## config.mk

```make
export PLATFORM = ihp-sg13g2
export DESIGN_NAME = stall_control_unit_flat
export DESIGN_NICKNAME = d
export VERILOG_FILES = /design/src/rtl/stall_control_unit_pkg.sv /design/src/rtl/stall_control_unit_if.sv /design/src/rtl/stall_control_unit_latency_counter.sv /design/src/rtl/stall_control_unit.sv /design/src/flat_wrapper.sv
export SDC_FILE = /design/constraint.sdc
export NUM_CORES = 1
export LEC_CHECK = 0
export BUFFER_PORTS_ARGS = -buffer_cell sg13g2_buf_2
export CAP_MARGIN = 20
export CORE_UTILIZATION = 55
export CTS_BUF_LIST = sg13g2_buf_8
export CTS_CLUSTER_SIZE = 6
export DETAILED_ROUTE_END_ITERATION = 7
export GPL_ROUTABILITY_DRIVEN = 1
export PLACE_DENSITY = 0.78
export SLEW_MARGIN = 20
export SYNTH_ARGS = -nofsm -noshare
export SYNTH_HDL_FRONTEND = slang
export SYNTH_HIERARCHICAL = 1
export SYNTH_SLANG_ARGS = --single-unit
```

## constraint.sdc

```tcl
create_clock -name CLK -period 1.8 [get_ports CLK]
set_input_delay 0.09 -clock CLK [delete_from_list [all_inputs] [get_ports CLK]]
set_output_delay 0.09 -clock CLK [all_outputs]
set_load 0.05 [all_outputs]
```

## src/rtl/stall_control_unit_pkg.sv

```systemverilog
// -----------------------------------------------------------------------------
// pipeline_ctrl_pkg
// Shared definitions for the pipeline control path:
//   - ctrl_state_t        : stall controller state encoding (RUN / MD_BUSY)
//   - DEFAULT_MUL_CYCLES  : EX-stage occupancy of a multiply (also used by the
//                           mul/div datapath)
//   - DEFAULT_DIV_CYCLES  : EX-stage occupancy of a divide/remainder
// No ports (package).
// -----------------------------------------------------------------------------
package pipeline_ctrl_pkg;

    typedef enum logic {
        RUN     = 1'b0,
        MD_BUSY = 1'b1
    } ctrl_state_t;

    localparam int DEFAULT_MUL_CYCLES = 2;
    localparam int DEFAULT_DIV_CYCLES = 32;

    localparam logic [31:0] STALL_COUNT_MAX = 32'hFFFF_FFFF;

endpackage : pipeline_ctrl_pkg

```

## src/rtl/stall_control_unit_if.sv

```systemverilog
// -----------------------------------------------------------------------------
// stall_control_unit_if
// Groups the hazard/redirect/mul-div inputs and all pipeline control outputs
// of the stall controller.
//   master : pipeline side (drives hazard/branch/muldiv, consumes controls)
//   slave  : stall controller
// Signals:
//   LU_HAZARD, BRANCH_TAKEN_EX, MULDIV_EN_EX, DIV_EX        -> controller
//   PC_WRITE_EN, IF_ID_WRITE_EN, IF_ID_FLUSH, ID_EX_WRITE_EN,
//   ID_EX_BUBBLE, EX_MEM_BUBBLE, MULDIV_DONE, STALL_COUNT   <- controller
//   DBG_STATE                                               <- controller FSM state
// These are level signals sampled every clock; there is no valid/ready
// handshake: each output is valid for the cycle in which it is presented.
// -----------------------------------------------------------------------------
interface stall_control_unit_if;
    import pipeline_ctrl_pkg::*;

    logic        LU_HAZARD;
    logic        BRANCH_TAKEN_EX;
    logic        MULDIV_EN_EX;
    logic        DIV_EX;
    logic        PC_WRITE_EN;
    logic        IF_ID_WRITE_EN;
    logic        IF_ID_FLUSH;
    logic        ID_EX_WRITE_EN;
    logic        ID_EX_BUBBLE;
    logic        EX_MEM_BUBBLE;
    logic        MULDIV_DONE;
    logic [31:0] STALL_COUNT;
    ctrl_state_t DBG_STATE;

    modport master (
        output LU_HAZARD, BRANCH_TAKEN_EX, MULDIV_EN_EX, DIV_EX,
        input  PC_WRITE_EN, IF_ID_WRITE_EN, IF_ID_FLUSH, ID_EX_WRITE_EN,
        input  ID_EX_BUBBLE, EX_MEM_BUBBLE, MULDIV_DONE, STALL_COUNT, DBG_STATE
    );

    modport slave (
        input  LU_HAZARD, BRANCH_TAKEN_EX, MULDIV_EN_EX, DIV_EX,
        output PC_WRITE_EN, IF_ID_WRITE_EN, IF_ID_FLUSH, ID_EX_WRITE_EN,
        output ID_EX_BUBBLE, EX_MEM_BUBBLE, MULDIV_DONE, STALL_COUNT, DBG_STATE
    );

endinterface : stall_control_unit_if

```

## src/rtl/stall_control_unit_latency_counter.sv

```systemverilog
// -----------------------------------------------------------------------------
// muldiv_latency_counter
// Loadable down-counter tracking the remaining busy cycles of a mul/div.
// Ports:
//   clk        in  : clock
//   rst_n      in  : asynchronous active-low reset (clears count)
//   i_load     in  : load i_load_val (has priority over decrement)
//   i_load_val in  : value to load
//   i_dec      in  : decrement by one (ignored at zero)
//   o_zero     out : count is zero
// -----------------------------------------------------------------------------
module muldiv_latency_counter #(
    parameter int W = 5
) (
    input  logic         clk,
    input  logic         rst_n,
    input  logic         i_load,
    input  logic [W-1:0] i_load_val,
    input  logic         i_dec,
    output logic         o_zero
);

    logic [W-1:0] r_cnt;

    always_ff @(posedge clk or negedge rst_n) begin
        if (!rst_n) begin
            r_cnt <= '0;
        end else if (i_load) begin
            r_cnt <= i_load_val;
        end else if (i_dec && (r_cnt != '0)) begin
            r_cnt <= r_cnt - 1'b1;
        end
    end

    assign o_zero = (r_cnt == '0);

endmodule : muldiv_latency_counter

```

## src/rtl/stall_control_unit.sv

```systemverilog
// -----------------------------------------------------------------------------
// stall_control_unit
// Central stall/flush controller for the 5-stage RV32IM pipeline. Resolves
// taken-branch redirects, multi-cycle mul/div occupancy of EX and load-use
// hazards into pipeline-register enables, flushes and bubbles, and keeps a
// saturating count of cycles in which the PC was held.
// Ports:
//   CLK    in : clock, rising edge
//   RESET  in : asynchronous active-low reset
//   bus       : stall_control_unit_if.slave (hazard inputs, control outputs,
//               STALL_COUNT, DBG_STATE)
// Parameters:
//   MUL_CYCLES : EX occupancy of a multiply (>= 2)
//   DIV_CYCLES : EX occupancy of a divide/remainder (>= MUL_CYCLES)
// -----------------------------------------------------------------------------
module stall_control_unit
    import pipeline_ctrl_pkg::*;
#(
    parameter int MUL_CYCLES = DEFAULT_MUL_CYCLES,
    parameter int DIV_CYCLES = DEFAULT_DIV_CYCLES
) (
    input  logic                 CLK,
    input  logic                 RESET,
    stall_control_unit_if.slave  bus
);

    localparam int CNT_W = (DIV_CYCLES > 2) ? $clog2(DIV_CYCLES) : 1;

    // The start cycle is itself a stall and the final cycle is the done
    // cycle, so the counter only has to cover the N-2 cycles in between.
    localparam logic [CNT_W-1:0] MUL_LOAD = CNT_W'(MUL_CYCLES - 2);
    localparam logic [CNT_W-1:0] DIV_LOAD = CNT_W'(DIV_CYCLES - 2);

    ctrl_state_t r_state;
    logic [31:0] r_stall_count;

    logic w_pc_we;
    logic w_ifid_we;
    logic w_ifid_flush;
    logic w_idex_we;
    logic w_idex_bubble;
    logic w_exmem_bubble;
    logic w_md_done;
    logic w_md_start;
    logic w_md_dec;
    logic w_md_zero;
    logic [CNT_W-1:0] w_md_load_val;

    assign w_md_load_val = bus.DIV_EX ? DIV_LOAD : MUL_LOAD;

    muldiv_latency_counter #(
        .W (CNT_W)
    ) u_md_cnt (
        .clk        (CLK),
        .rst_n      (RESET),
        .i_load     (w_md_start),
        .i_load_val (w_md_load_val),
        .i_dec      (w_md_dec),
        .o_zero     (w_md_zero)
    );

    // Output decode. Everything is forced low while RESET is asserted so the
    // pipeline registers stay frozen during reset.
    always_comb begin
        w_pc_we        = 1'b0;
        w_ifid_we      = 1'b0;
        w_ifid_flush   = 1'b0;
        w_idex_we      = 1'b0;
        w_idex_bubble  = 1'b0;
        w_exmem_bubble = 1'b0;
        w_md_done      = 1'b0;
        w_md_start     = 1'b0;
        w_md_dec       = 1'b0;
        if (RESET) begin
            case (r_state)
                RUN: begin
                    if (bus.BRANCH_TAKEN_EX) begin
                        // ID instruction is squashed, so its hazards are moot.
                        w_pc_we       = 1'b1;
                        w_ifid_we     = 1'b1;
                        w_idex_we     = 1'b1;
                        w_ifid_flush  = 1'b1;
                        w_idex_bubble = 1'b1;
                    end else if (bus.MULDIV_EN_EX) begin
                        w_exmem_bubble = 1'b1;
                        w_md_start     = 1'b1;
                    end else if (bus.LU_HAZARD) begin
                        w_idex_we     = 1'b1;
                        w_idex_bubble = 1'b1;
                    end else begin
                        w_pc_we   = 1'b1;
                        w_ifid_we = 1'b1;
                        w_idex_we = 1'b1;
                    end
                end
                MD_BUSY: begin
                    if (!w_md_zero) begin
                        w_exmem_bubble = 1'b1;
                        w_md_dec       = 1'b1;
                    end else begin
                        w_md_done = 1'b1;
                        w_pc_we   = 1'b1;
                        w_ifid_we = 1'b1;
                        w_idex_we = 1'b1;
                    end
                end
                default: begin
                    w_pc_we   = 1'b1;
                    w_ifid_we = 1'b1;
                    w_idex_we = 1'b1;
                end
            endcase
        end
    end

    always_ff @(posedge CLK or negedge RESET) begin
        if (!RESET) begin
            r_state <= RUN;
        end else begin
            case (r_state)
                RUN:     if (w_md_start) r_state <= MD_BUSY;
                MD_BUSY: if (w_md_zero)  r_state <= RUN;
                default: r_state <= RUN;
            endcase
        end
    end

    always_ff @(posedge CLK or negedge RESET) begin
        if (!RESET) begin
            r_stall_count <= '0;
        end else if (!w_pc_we && (r_stall_count != STALL_COUNT_MAX)) begin
            r_stall_count <= r_stall_count + 32'd1;
        end
    end

    assign bus.PC_WRITE_EN    = w_pc_we;
    assign bus.IF_ID_WRITE_EN = w_ifid_we;
    assign bus.IF_ID_FLUSH    = w_ifid_flush;
    assign bus.ID_EX_WRITE_EN = w_idex_we;
    assign bus.ID_EX_BUBBLE   = w_idex_bubble;
    assign bus.EX_MEM_BUBBLE  = w_exmem_bubble;
    assign bus.MULDIV_DONE    = w_md_done;
    assign bus.STALL_COUNT    = r_stall_count;
    assign bus.DBG_STATE      = r_state;

endmodule : stall_control_unit

```

## src/flat_wrapper.sv

```systemverilog
// flat-port wrapper written by rule: the top's interface ports become plain ports
module stall_control_unit_flat import pipeline_ctrl_pkg::*;
#(
    parameter int MUL_CYCLES = DEFAULT_MUL_CYCLES,
    parameter int DIV_CYCLES = DEFAULT_DIV_CYCLES
)
  (CLK, RESET, bus_LU_HAZARD, bus_BRANCH_TAKEN_EX, bus_MULDIV_EN_EX, bus_DIV_EX, bus_PC_WRITE_EN, bus_IF_ID_WRITE_EN, bus_IF_ID_FLUSH, bus_ID_EX_WRITE_EN, bus_ID_EX_BUBBLE, bus_EX_MEM_BUBBLE, bus_MULDIV_DONE, bus_STALL_COUNT, bus_DBG_STATE);
  stall_control_unit_if bus_i ();
  input  logic CLK;
  input  logic RESET;
  input wire logic [$bits(bus_i.LU_HAZARD)-1:0] bus_LU_HAZARD;
  input wire logic [$bits(bus_i.BRANCH_TAKEN_EX)-1:0] bus_BRANCH_TAKEN_EX;
  input wire logic [$bits(bus_i.MULDIV_EN_EX)-1:0] bus_MULDIV_EN_EX;
  input wire logic [$bits(bus_i.DIV_EX)-1:0] bus_DIV_EX;
  output wire logic [$bits(bus_i.PC_WRITE_EN)-1:0] bus_PC_WRITE_EN;
  output wire logic [$bits(bus_i.IF_ID_WRITE_EN)-1:0] bus_IF_ID_WRITE_EN;
  output wire logic [$bits(bus_i.IF_ID_FLUSH)-1:0] bus_IF_ID_FLUSH;
  output wire logic [$bits(bus_i.ID_EX_WRITE_EN)-1:0] bus_ID_EX_WRITE_EN;
  output wire logic [$bits(bus_i.ID_EX_BUBBLE)-1:0] bus_ID_EX_BUBBLE;
  output wire logic [$bits(bus_i.EX_MEM_BUBBLE)-1:0] bus_EX_MEM_BUBBLE;
  output wire logic [$bits(bus_i.MULDIV_DONE)-1:0] bus_MULDIV_DONE;
  output wire logic [$bits(bus_i.STALL_COUNT)-1:0] bus_STALL_COUNT;
  output wire logic [$bits(bus_i.DBG_STATE)-1:0] bus_DBG_STATE;
  assign bus_i.LU_HAZARD = bus_LU_HAZARD;
  assign bus_i.BRANCH_TAKEN_EX = bus_BRANCH_TAKEN_EX;
  assign bus_i.MULDIV_EN_EX = bus_MULDIV_EN_EX;
  assign bus_i.DIV_EX = bus_DIV_EX;
  assign bus_PC_WRITE_EN = bus_i.PC_WRITE_EN;
  assign bus_IF_ID_WRITE_EN = bus_i.IF_ID_WRITE_EN;
  assign bus_IF_ID_FLUSH = bus_i.IF_ID_FLUSH;
  assign bus_ID_EX_WRITE_EN = bus_i.ID_EX_WRITE_EN;
  assign bus_ID_EX_BUBBLE = bus_i.ID_EX_BUBBLE;
  assign bus_EX_MEM_BUBBLE = bus_i.EX_MEM_BUBBLE;
  assign bus_MULDIV_DONE = bus_i.MULDIV_DONE;
  assign bus_STALL_COUNT = bus_i.STALL_COUNT;
  assign bus_DBG_STATE = bus_i.DBG_STATE;
  stall_control_unit #(.MUL_CYCLES(MUL_CYCLES), .DIV_CYCLES(DIV_CYCLES)) u_core (.CLK(CLK), .RESET(RESET), .bus(bus_i));
endmodule
```

# [Word level (Yosys, flattened, before mapping)]
# Index checks and enable logic that the tools add are counted.
# Widths: inputs -> output; s select.
[classes] n_lt_le_gt_ge=0 n_mul=0 muxes=34 shift=0 n_addsub=2 n_reduce_logical=6 n_bitwise=1 n_div=0 n_eq_ne=1
[ops] cell="$add 32x1->32 const B" n=1
[ops] cell="$ne 32x32->1 const B" n=1
[ops] cell="$mux 1" n=27
[ops] cell="$mux 5" n=3
[ops] cell="$pmux 1 s2" n=4
[ops] cell="$logic_not 5->1" n=1
[ops] cell="$reduce_bool 5->1" n=1
[ops] cell="$sub 5x1->5 const B" n=1
[ops] cell="$logic_and 1x1->1" n=2
[ops] cell="$reduce_bool 2->1" n=1
[ops] cell="$logic_not 1->1" n=1
[ops] cell="$not 1->1" n=1
[word_totals] mem_count=0 mem_bits_ro=0 inputBits=6 wordCells=47 latch_bits=0 ramBits=0 regBits=38 output_inout_bits=40

# [Logic depth before layout (Yosys ltp)]
# Gate-level depths: netlist (run 1).
[depth] ltp_word=7 mapped_depth=8 ltp_nobuf=7

# [Hierarchy]
# The synthesis (run 1) kept the hierarchy.
[modules_own_cells] mod="stall_control_unit" seq_area_each_um2=1616.6 cells_per_inst=173 instances=1 area_each_um2=3040.9
[modules_own_cells] mod="muldiv_latency_counter" seq_area_each_um2=244.9 cells_per_inst=36 instances=1 area_each_um2=553.4

# [Worst setup path before layout (run 1)]
# No wires, ideal clock.
[synth_path] kind="reg-to-reg" from="register u_core.u_md_cnt.r_cnt[2]" to="register u_core.r_stall_count[5] (netlist: u_core/bus.STALL_COUNT[5])" n_path_buf=1 required_ns=1.668 setup_ns=0.132 arrival_ns=1.410 period_less_slack_ns=1.542 stages_incl_launch_ff=8 path_slack_ns=0.258 path_cell_list="dfrbpq_1 or4_1 nor2_1 inv_1 a221oi_1 buf_1 nor4_1 xor2_1"
[synth_between] elab_chain_cells=6
[synth_lines] element="start, declared" line_no="stall_control_unit_latency_counter.sv:23" rtl="logic [W-1:0] r_cnt;"
[synth_lines] element="start signal, assigned" line_no="stall_control_unit_latency_counter.sv:29" rtl="r_cnt <= i_load_val;"
[synth_lines] element="start signal, assigned" line_no="stall_control_unit_latency_counter.sv:31" rtl="r_cnt <= r_cnt - 1'b1;"
[synth_lines] element="$logic_not 5->1" line_no="stall_control_unit_latency_counter.sv:35" rtl="assign o_zero = (r_cnt == '0);"
[synth_lines] element="net u_core.w_md_zero" line_no="stall_control_unit.sv:46" rtl="logic w_md_zero;"
[synth_lines] element="$mux 1"
[synth_lines] element="$pmux 1 s2"
[synth_lines] element="$mux 1"
[synth_lines] element="net bus_IF_ID_WRITE_EN" line_no="flat_wrapper.sv:16" rtl="output wire logic [$bits(bus_i.IF_ID_WRITE_EN)-1:0] bus_IF_ID_WRITE_EN;"
[synth_lines] element="$logic_not 1->1" line_no="stall_control_unit.sv:131" rtl="end else if (!w_pc_we && (r_stall_count != STALL_COUNT_MAX)) begin"
[synth_lines] element="$logic_and 1x1->1" line_no="stall_control_unit.sv:131"
[synth_lines] element="end signal, assigned" line_no="stall_control_unit.sv:132" rtl="r_stall_count <= r_stall_count + 32'd1;"
[synth_lines] element="end, declared" line_no="stall_control_unit.sv:35" rtl="logic [31:0] r_stall_count;"
# The timed path passes the listed nets, and every way through them passes these cells.
# A chain may end at the register's enable or synchronous reset.

# [Worst setup path in the final report (run 1)]
[layout_path] from="register u_core.u_md_cnt.r_cnt[1]" to="register u_core.r_stall_count[29] (netlist: u_core/bus.STALL_COUNT[29])"
[layout_between] elab_chain_cells=6
[layout_lines] element="$logic_not 5->1" line_no="stall_control_unit_latency_counter.sv:35"
[layout_lines] element="net u_core.w_md_zero" line_no="stall_control_unit.sv:46"
[layout_lines] element="$mux 1" line_no="stall_control_unit.sv:97" rtl="if (!w_md_zero) begin"
[layout_lines] element="$pmux 1 s2" line_no="stall_control_unit.sv:75" rtl="case (r_state)"
[layout_lines] element="$mux 1" line_no="stall_control_unit.sv:74" rtl="if (RESET) begin"
[layout_lines] element="$logic_not 1->1" line_no="stall_control_unit.sv:131"
[layout_lines] element="$logic_and 1x1->1" line_no="stall_control_unit.sv:131"
# The timed path passes the listed nets, and every way through them passes these cells.

==> results of run 1 <==
[flip-flops by register name, summed over array words and instances, names as in the netlist]
| name | cells |
|---|---|
| u_core/bus.STALL_COUNT | 32 |
| u_core/u_md_cnt/r_cnt | 5 |
| u_core/bus.DBG_STATE | 1 |
[per-layer routing]
| layer | wire length, um | part of all wire | up-vias |
|---|---|---|---|
| Metal4 | 70 | 0.012 | 0 |
| Metal1 | - | - | 867 |
| Metal5 | 0 | 0 | - |
| Metal3 | 2582 | 0.44 | 15 |
| Metal2 | 3262 | 0.55 | 688 |
[tightest hold or removal path: cells and delay by family]
| family | cells | cell delay (ns) |
|---|---|---|
| AO/OA/AOI/OAI | 1 | 0.04 |
| buffers and inverters | 1 | 0.07 |
| AND/OR/NAND/NOR | 1 | 0.04 |
[logic make-up after synthesis]
logic type	after synthesis
AO/OA/AOI/OAI	16
XOR/XNOR	24
buffers and inverters	22
flip-flops	38
multiplexers	1
other	1
AND/OR/NAND/NOR	107
[layout by cell type (no fill, tap or decap), types with 2 or more instances in the layout]
master    count
nor2b_1       4
nor2_1       22
buf_1        12
nand2b_1      3
buf_8         9
o21ai_1       4
nor4_2        2
and2_1       10
nand4_1      12
nand2_1      16
a21oi_1       8
dfrbpq_1     38
inv_1        17
nor3_1        7
nand3b_1      4
buf_2        45
nand3_1       5
or4_1         4
xor2_1        6
or2_2         2
xnor2_1      18
nor4_1        8
and4_1        3
[power by group through the flow]
stage	clock, uW	combinational [uW]	sequential (uW)
global placement	0	710	1490
floorplan	0	342	1650
CTS	593	725	1480
detailed placement	0	721	1490
global route	629	778	1500
finish	585	714	1480
[final timing paths]
check,cells after the start,slack (ns),end,from
min in group asynchronous,1,0.15,u_core/bus.STALL_COUNT[29],RESET
worst max register to register,8,0.26,u_core/bus.STALL_COUNT[29],u_core/u_md_cnt/r_cnt[1]
worst min-delay path,3,0.11,u_core/u_md_cnt/r_cnt[4],bus_DIV_EX
worst min register to register,1,0.28,u_core/bus.STALL_COUNT[25],u_core/bus.STALL_COUNT[25]
worst max-delay path,8,0.26,u_core/bus.STALL_COUNT[29],u_core/u_md_cnt/r_cnt[1]
max in group asynchronous,3,1.12,u_core/bus.STALL_COUNT[15],RESET
[final cells by class]
cell class | count | share of cell area
clock buffer | 9 | 0.05015
clock inverter | 2 | 0.002572
inverter | 15 | 0.01929
multi-input combinational | 148 | 0.3695
sequential | 38 | 0.4398
tie | 1 | 0.001715
timing repair buffer | 57 | 0.1170
[per-stage QoR]
stage | total power [uW] | worst slack [ns] | hold WS, ns
floorplan | 1995 | 0.2584 | 0.1870
global route | 2910 | 0.1057 | 0.1166
CTS | 2800 | 0.2677 | 0.1029
global placement | 2197 | 0.3258 | 0.2770
finish | 2782 | 0.2649 | 0.1088
detailed placement | 2212 | 0.2805 | 0.2796
==> flow_summary.ini, run 1 <==
[routing]
drtIter0Drc = 52
num_vias = 1570
wirelength_um = 5915
routedWlPerCell_um = 21.91
drcViolationCount = 0
postRouteAntennaNets = 0
viasPerCell = 5.815
dr.pass1.iters = 4

[place]
dp_hpwl_um = 4682
place_inst = 259
placed_area_sq_um = 4010
gp_congestion = 0.5241
io_buffers = 45

[clocking]
cts_buffers = 9
cts_tree = built
ctsHtreeMaxLevel = 3
cts.repair.resized = 0
insertion_delay_ns = 0.17
path_clk_slew_ns = 0.03
cts_root_buf = buf_8
clockBufferDepth = 2
cts.sinks = 38
postCtsSetupBuffers = 0
holdBufCountCts = 0

[global_route]
use_metal4 = 0
grt_max_degree = 9
use_metal2 = 0.1686
grt-busiest-layer = Metal2
grt_pass1_wl_um = 9892
antenna_found_initial = 0
track_usage = 0.06543
grt_pass1_vias = 1677
metal3_usage = 0.1018
grt_overflow = 0

[cells_and_area]
stdcell_count = 270
design_area_sq_um = 4233
final_layout_size_suffix_gt1_frac = 0.2259
syn2layout_area_growth_pct = 17.77
fin_nets = 276
register_area_sq_um = 1862
multi_input_area_sq_um = 1564
n_antenna_cell = 0
post-route-util = 0.6652
fill_cells = 324

[synth]
synth.avg_cell_area_sq_um = 17.20
synth-xor-area-share = 0.09692
netlist_area_sq_um = 3594
ys_seq_elements = 38
yosysMostFrequentCell = dfrbpq_1
yosys.area_share.simple = 0.2882
synth_cell_types = 33
synth_area_leaders = dfrbpq_1, xnor2_1, nor2_1
synth_top_area_frac = 0.5179
synth-seq-area-share = 0.5179
yosysWarningCount = 5
synth_top_area_cell = dfrbpq_1
synth_comb_area_leader = simple AND/OR/NAND/NOR gates
syn_inst = 209
synth_common_cells = dfrbpq_1, nor2_1, xnor2_1, nand2_1, inv_1
synth_compound_area_frac = 0.04492
syn_nets = 215
synthFlopType = dfrbpq_1
synthMuxAreaShare = 0.005048

[sta]
tns_ns = 0
finalSetupViolations = 0
hold_viol = 0
worst_pin_slew_ns = 0.2730
max_freq_ghz = 0.6514
rsz0062_at_grt = no
min_period_over_period = 0.8529
skew_ns = 0.002388
drv_slew = 0
drv_fanout = 0
max_slew_margin = 0.8911
post-route-min-period_ns = 1.535

[critical_path]
critPathKind = flop to flop
cpPeakStageDelay_ns = 0.30
critical_path_buf_inv_count = 2
slowest_stage = or4_1
path_max_fanout = 7
arrival_ns = 1.57
cpMostUsedCell = or4_1
end_kind = flop
path_cells = or4_1 > nor2_1 > inv_1 > a221oi_1 > buf_1 > or4_1 > nor4_1 > xnor2_1
path_delay_family = simple AND/OR/NAND/NOR gates
cp-start-kind = flop
required_ns = 1.84

[floorplan]
fp.dieW_um = 115.8
taps = 0
io_pins = 46
start_util = 0.5649
core_region_area_sq_um = 6363
dieArea_sq_um = 13420
rows = 21
die_h_um = 115.8

[power_and_ir_drop]
power_leakage_uw = 0.1554
switching_share = 0.2871
p_seq_frac = 0.533
p_clk_frac = 0.210
p_comb_frac = 0.257
power.switching_uw = 798.6
internal_power_uw = 1983
ir_drop_mv = 3.638
power_density_nw_per_um2 = 657.2

[job]
cap_violations = 0

[min_path]
hp-class = input port to flop

[outcome]
run_status = complete, no violations
Note: power is estimated with default switching activity, not from simulation.
==> run 2: changes to the inputs <==
--- a/config.mk
+++ b/config.mk
@@ -5,13 +5,14 @@
 export SDC_FILE = /design/constraint.sdc
 export NUM_CORES = 1
 export LEC_CHECK = 0
-export BUFFER_PORTS_ARGS = -buffer_cell sg13g2_buf_2
+export BUFFER_PORTS_ARGS = -buffer_cell sg13g2_buf_1
 export CAP_MARGIN = 20
 export CORE_UTILIZATION = 55
 export CTS_BUF_LIST = sg13g2_buf_8
 export CTS_CLUSTER_SIZE = 6
 export DETAILED_ROUTE_END_ITERATION = 7
 export GPL_ROUTABILITY_DRIVEN = 1
+export HOLD_SLACK_MARGIN = 0.03
 export PLACE_DENSITY = 0.78
 export SLEW_MARGIN = 20
 export SYNTH_ARGS = -nofsm -noshare
==> run 2 against run 1 <==
Against the previous run: first-iteration DRC count up 88%; utilization shrank 1.1 points; clock skew is essentially flat; register-to-register slack worse by 0.02 ns; fmax fell by 1.5%; non-clock buffer count grew 2; largest power group unchanged.
==> flow_summary.ini, run 2 (same netlist as run 1, synthesis figures left out) <==
[routing]
drcViolationCount = 0
postRouteAntennaNets = 0
wirelength_um = 6045
drtIter0Drc = 98
dr.pass1.iters = 4
num_vias = 1610
viasPerCell = 5.919
routedWlPerCell_um = 22.22

[min_path]
hold_end = u_core/u_md_cnt/r_cnt[4]
holdPathStages = 3
hp-class = input port to flop
worstHoldStart = bus_DIV_EX

[critical_path]
critPathKind = flop to output pin
arrival_ns = 1.47
worst_r2r_path_depth = 8
rrSetupSlack_ns = 0.24
worstReg2RegEnd = u_core/bus.STALL_COUNT[22]
path_depth = 6
required_ns = 1.71
timing.rr.start = u_core/u_md_cnt/r_cnt[1]
critical_path_buf_inv_count = 3
path_cells = or4_1 > nor2_1 > inv_1 > a221oi_1 > buf_1 > buf_1
cp-start-kind = flop
path_delay_family = buffers and inverters
path_max_fanout = 7
cpPeakStageDelay_ns = 0.25
end_kind = output pin
cpMostUsedCell = buf_1
slowest_stage = or4_1

[power_and_ir_drop]
power_uw = 2748
internal_power_uw = 1949
p_seq_frac = 0.539
power.switching_uw = 798.6
power_density_nw_per_um2 = 659.5
p_clk_frac = 0.213
switching_share = 0.2906
p_comb_frac = 0.248
ir_drop_mv = 6.429
power_leakage_uw = 0.1576

[floorplan]
rows = 21
taps = 0
io_pins = 46
dieArea_sq_um = 13420
die_h_um = 115.8
fp.dieW_um = 115.8
core_region_area_sq_um = 6363
start_util = 0.5649

[clocking]
cts.repair.resized = 0
cts.sinks = 38
holdBufCountCts = 0
cts_buffers = 9
cts_tree = built
clockBufferDepth = 2
postCtsSetupBuffers = 0
insertion_delay_ns = 0.17
ctsHtreeMaxLevel = 3
path_clk_slew_ns = 0.03
cts_root_buf = buf_8

[cells_and_area]
syn2layout_area_growth_pct = 15.90
largest_register_ff_count = 32
layout_common_cells = buf_1, dfrbpq_1, nor2_1
post-route-util = 0.6547
final_layout_size_suffix_gt1_frac = 0.05882
fin_nets = 278
n_antenna_cell = 0
final_common_cell = buf_1

[global_route]
grt_pass1_vias = 1717
antenna_found_initial = 0
grt_overflow = 0
metal3_usage = 0.1013
use_metal2 = 0.1770
grt-busiest-layer = Metal2
track_usage = 0.06709
grt_max_degree = 9
grt_pass1_wl_um = 10220
use_metal4 = 0

[place]
gp_congestion = 0.5284
io_buffers = 45
dp_hpwl_um = 4692

[sta]
max_freq_ghz = 0.6416
max_slew_margin = 0.8664
hold_viol = 0
drv_fanout = 0
worst_pin_slew_ns = 0.3349
rsz0062_at_grt = no
finalSetupViolations = 0
post-route-min-period_ns = 1.559
min_period_over_period = 0.8659
tns_ns = 0
drv_slew = 0
skew_ns = 0.002447

[outcome]
run_status = complete, no violations

[job]
cap_violations = 0
-- run 2: changes by cell type in the layout (fill, tap and decap cells not counted) --
cell   delta
buf_2    -45
buf_1    +47
-- run 2: metal layers --
layer | share of wire | vias to the layer above | wire length (um)
Metal1 | - | 874 | -
Metal2 | 0.54 | 712 | 3245
Metal3 | 0.44 | 24 | 2679
Metal4 | 0.020 | 0 | 120
Metal5 | 0 | - | 0
-- run 2: final cells by class --
cell class / count / area (sq um)
Inverter: 15 / 81.65
Clock buffer: 9 / 212.3
Clock inverter: 2 / 10.89
Sequential cell: 38 / 1862
Timing Repair Buffer: 59 / 428.2
Multi-Input combinational cell: 148 / 1564
Tie cell: 1 / 7.258
Fill cell: 319 / 2197
-- run 2: power by group through the flow --
stage	Sequential (uW)	Combinational, uW	Clock, uW
detailed placement	1490	683	0
floorplan	1650	342	0
global placement	1480	676	0
CTS	1480	688	597
finish	1480	680	586
global route	1510	743	632
-- run 2: how the worst max path moves through the flow --
stage                                   from                          to  slack (ns)
CTS                 u_core/u_md_cnt/r_cnt[1]             bus_PC_WRITE_EN        0.21
global placement    u_core/u_md_cnt/r_cnt[1]   u_core/bus.STALL_COUNT[5]        0.33
finish              u_core/u_md_cnt/r_cnt[1]          bus_IF_ID_WRITE_EN        0.24
global route        u_core/u_md_cnt/r_cnt[3]   u_core/bus.STALL_COUNT[5]        0.09
floorplan           u_core/u_md_cnt/r_cnt[2]   u_core/bus.STALL_COUNT[5]        0.26
detailed placement  u_core/u_md_cnt/r_cnt[2]  u_core/bus.STALL_COUNT[22]        0.24
-- run 2: tightest hold or removal path, cell delays in order --
cell and delay, ns:
buf_1 0.08, nand2_1 0.05, o21ai_1 0.04
-- run 2: metrics by stage --
stage | cell area [sq um] | worst slack (ns) | instances | hold WS, ns
finish | 4166 | 0.2414 | 272 | 0.1256
global route | 4166 | 0.08676 | 272 | 0.1151
CTS | 4166 | 0.2141 | 272 | 0.1132
detailed placement | 3943 | 0.2395 | 261 | 0.2790
global placement | 3943 | 0.3302 | 261 | 0.2774
floorplan | 3594 | 0.2584 | 209 | 0.1870
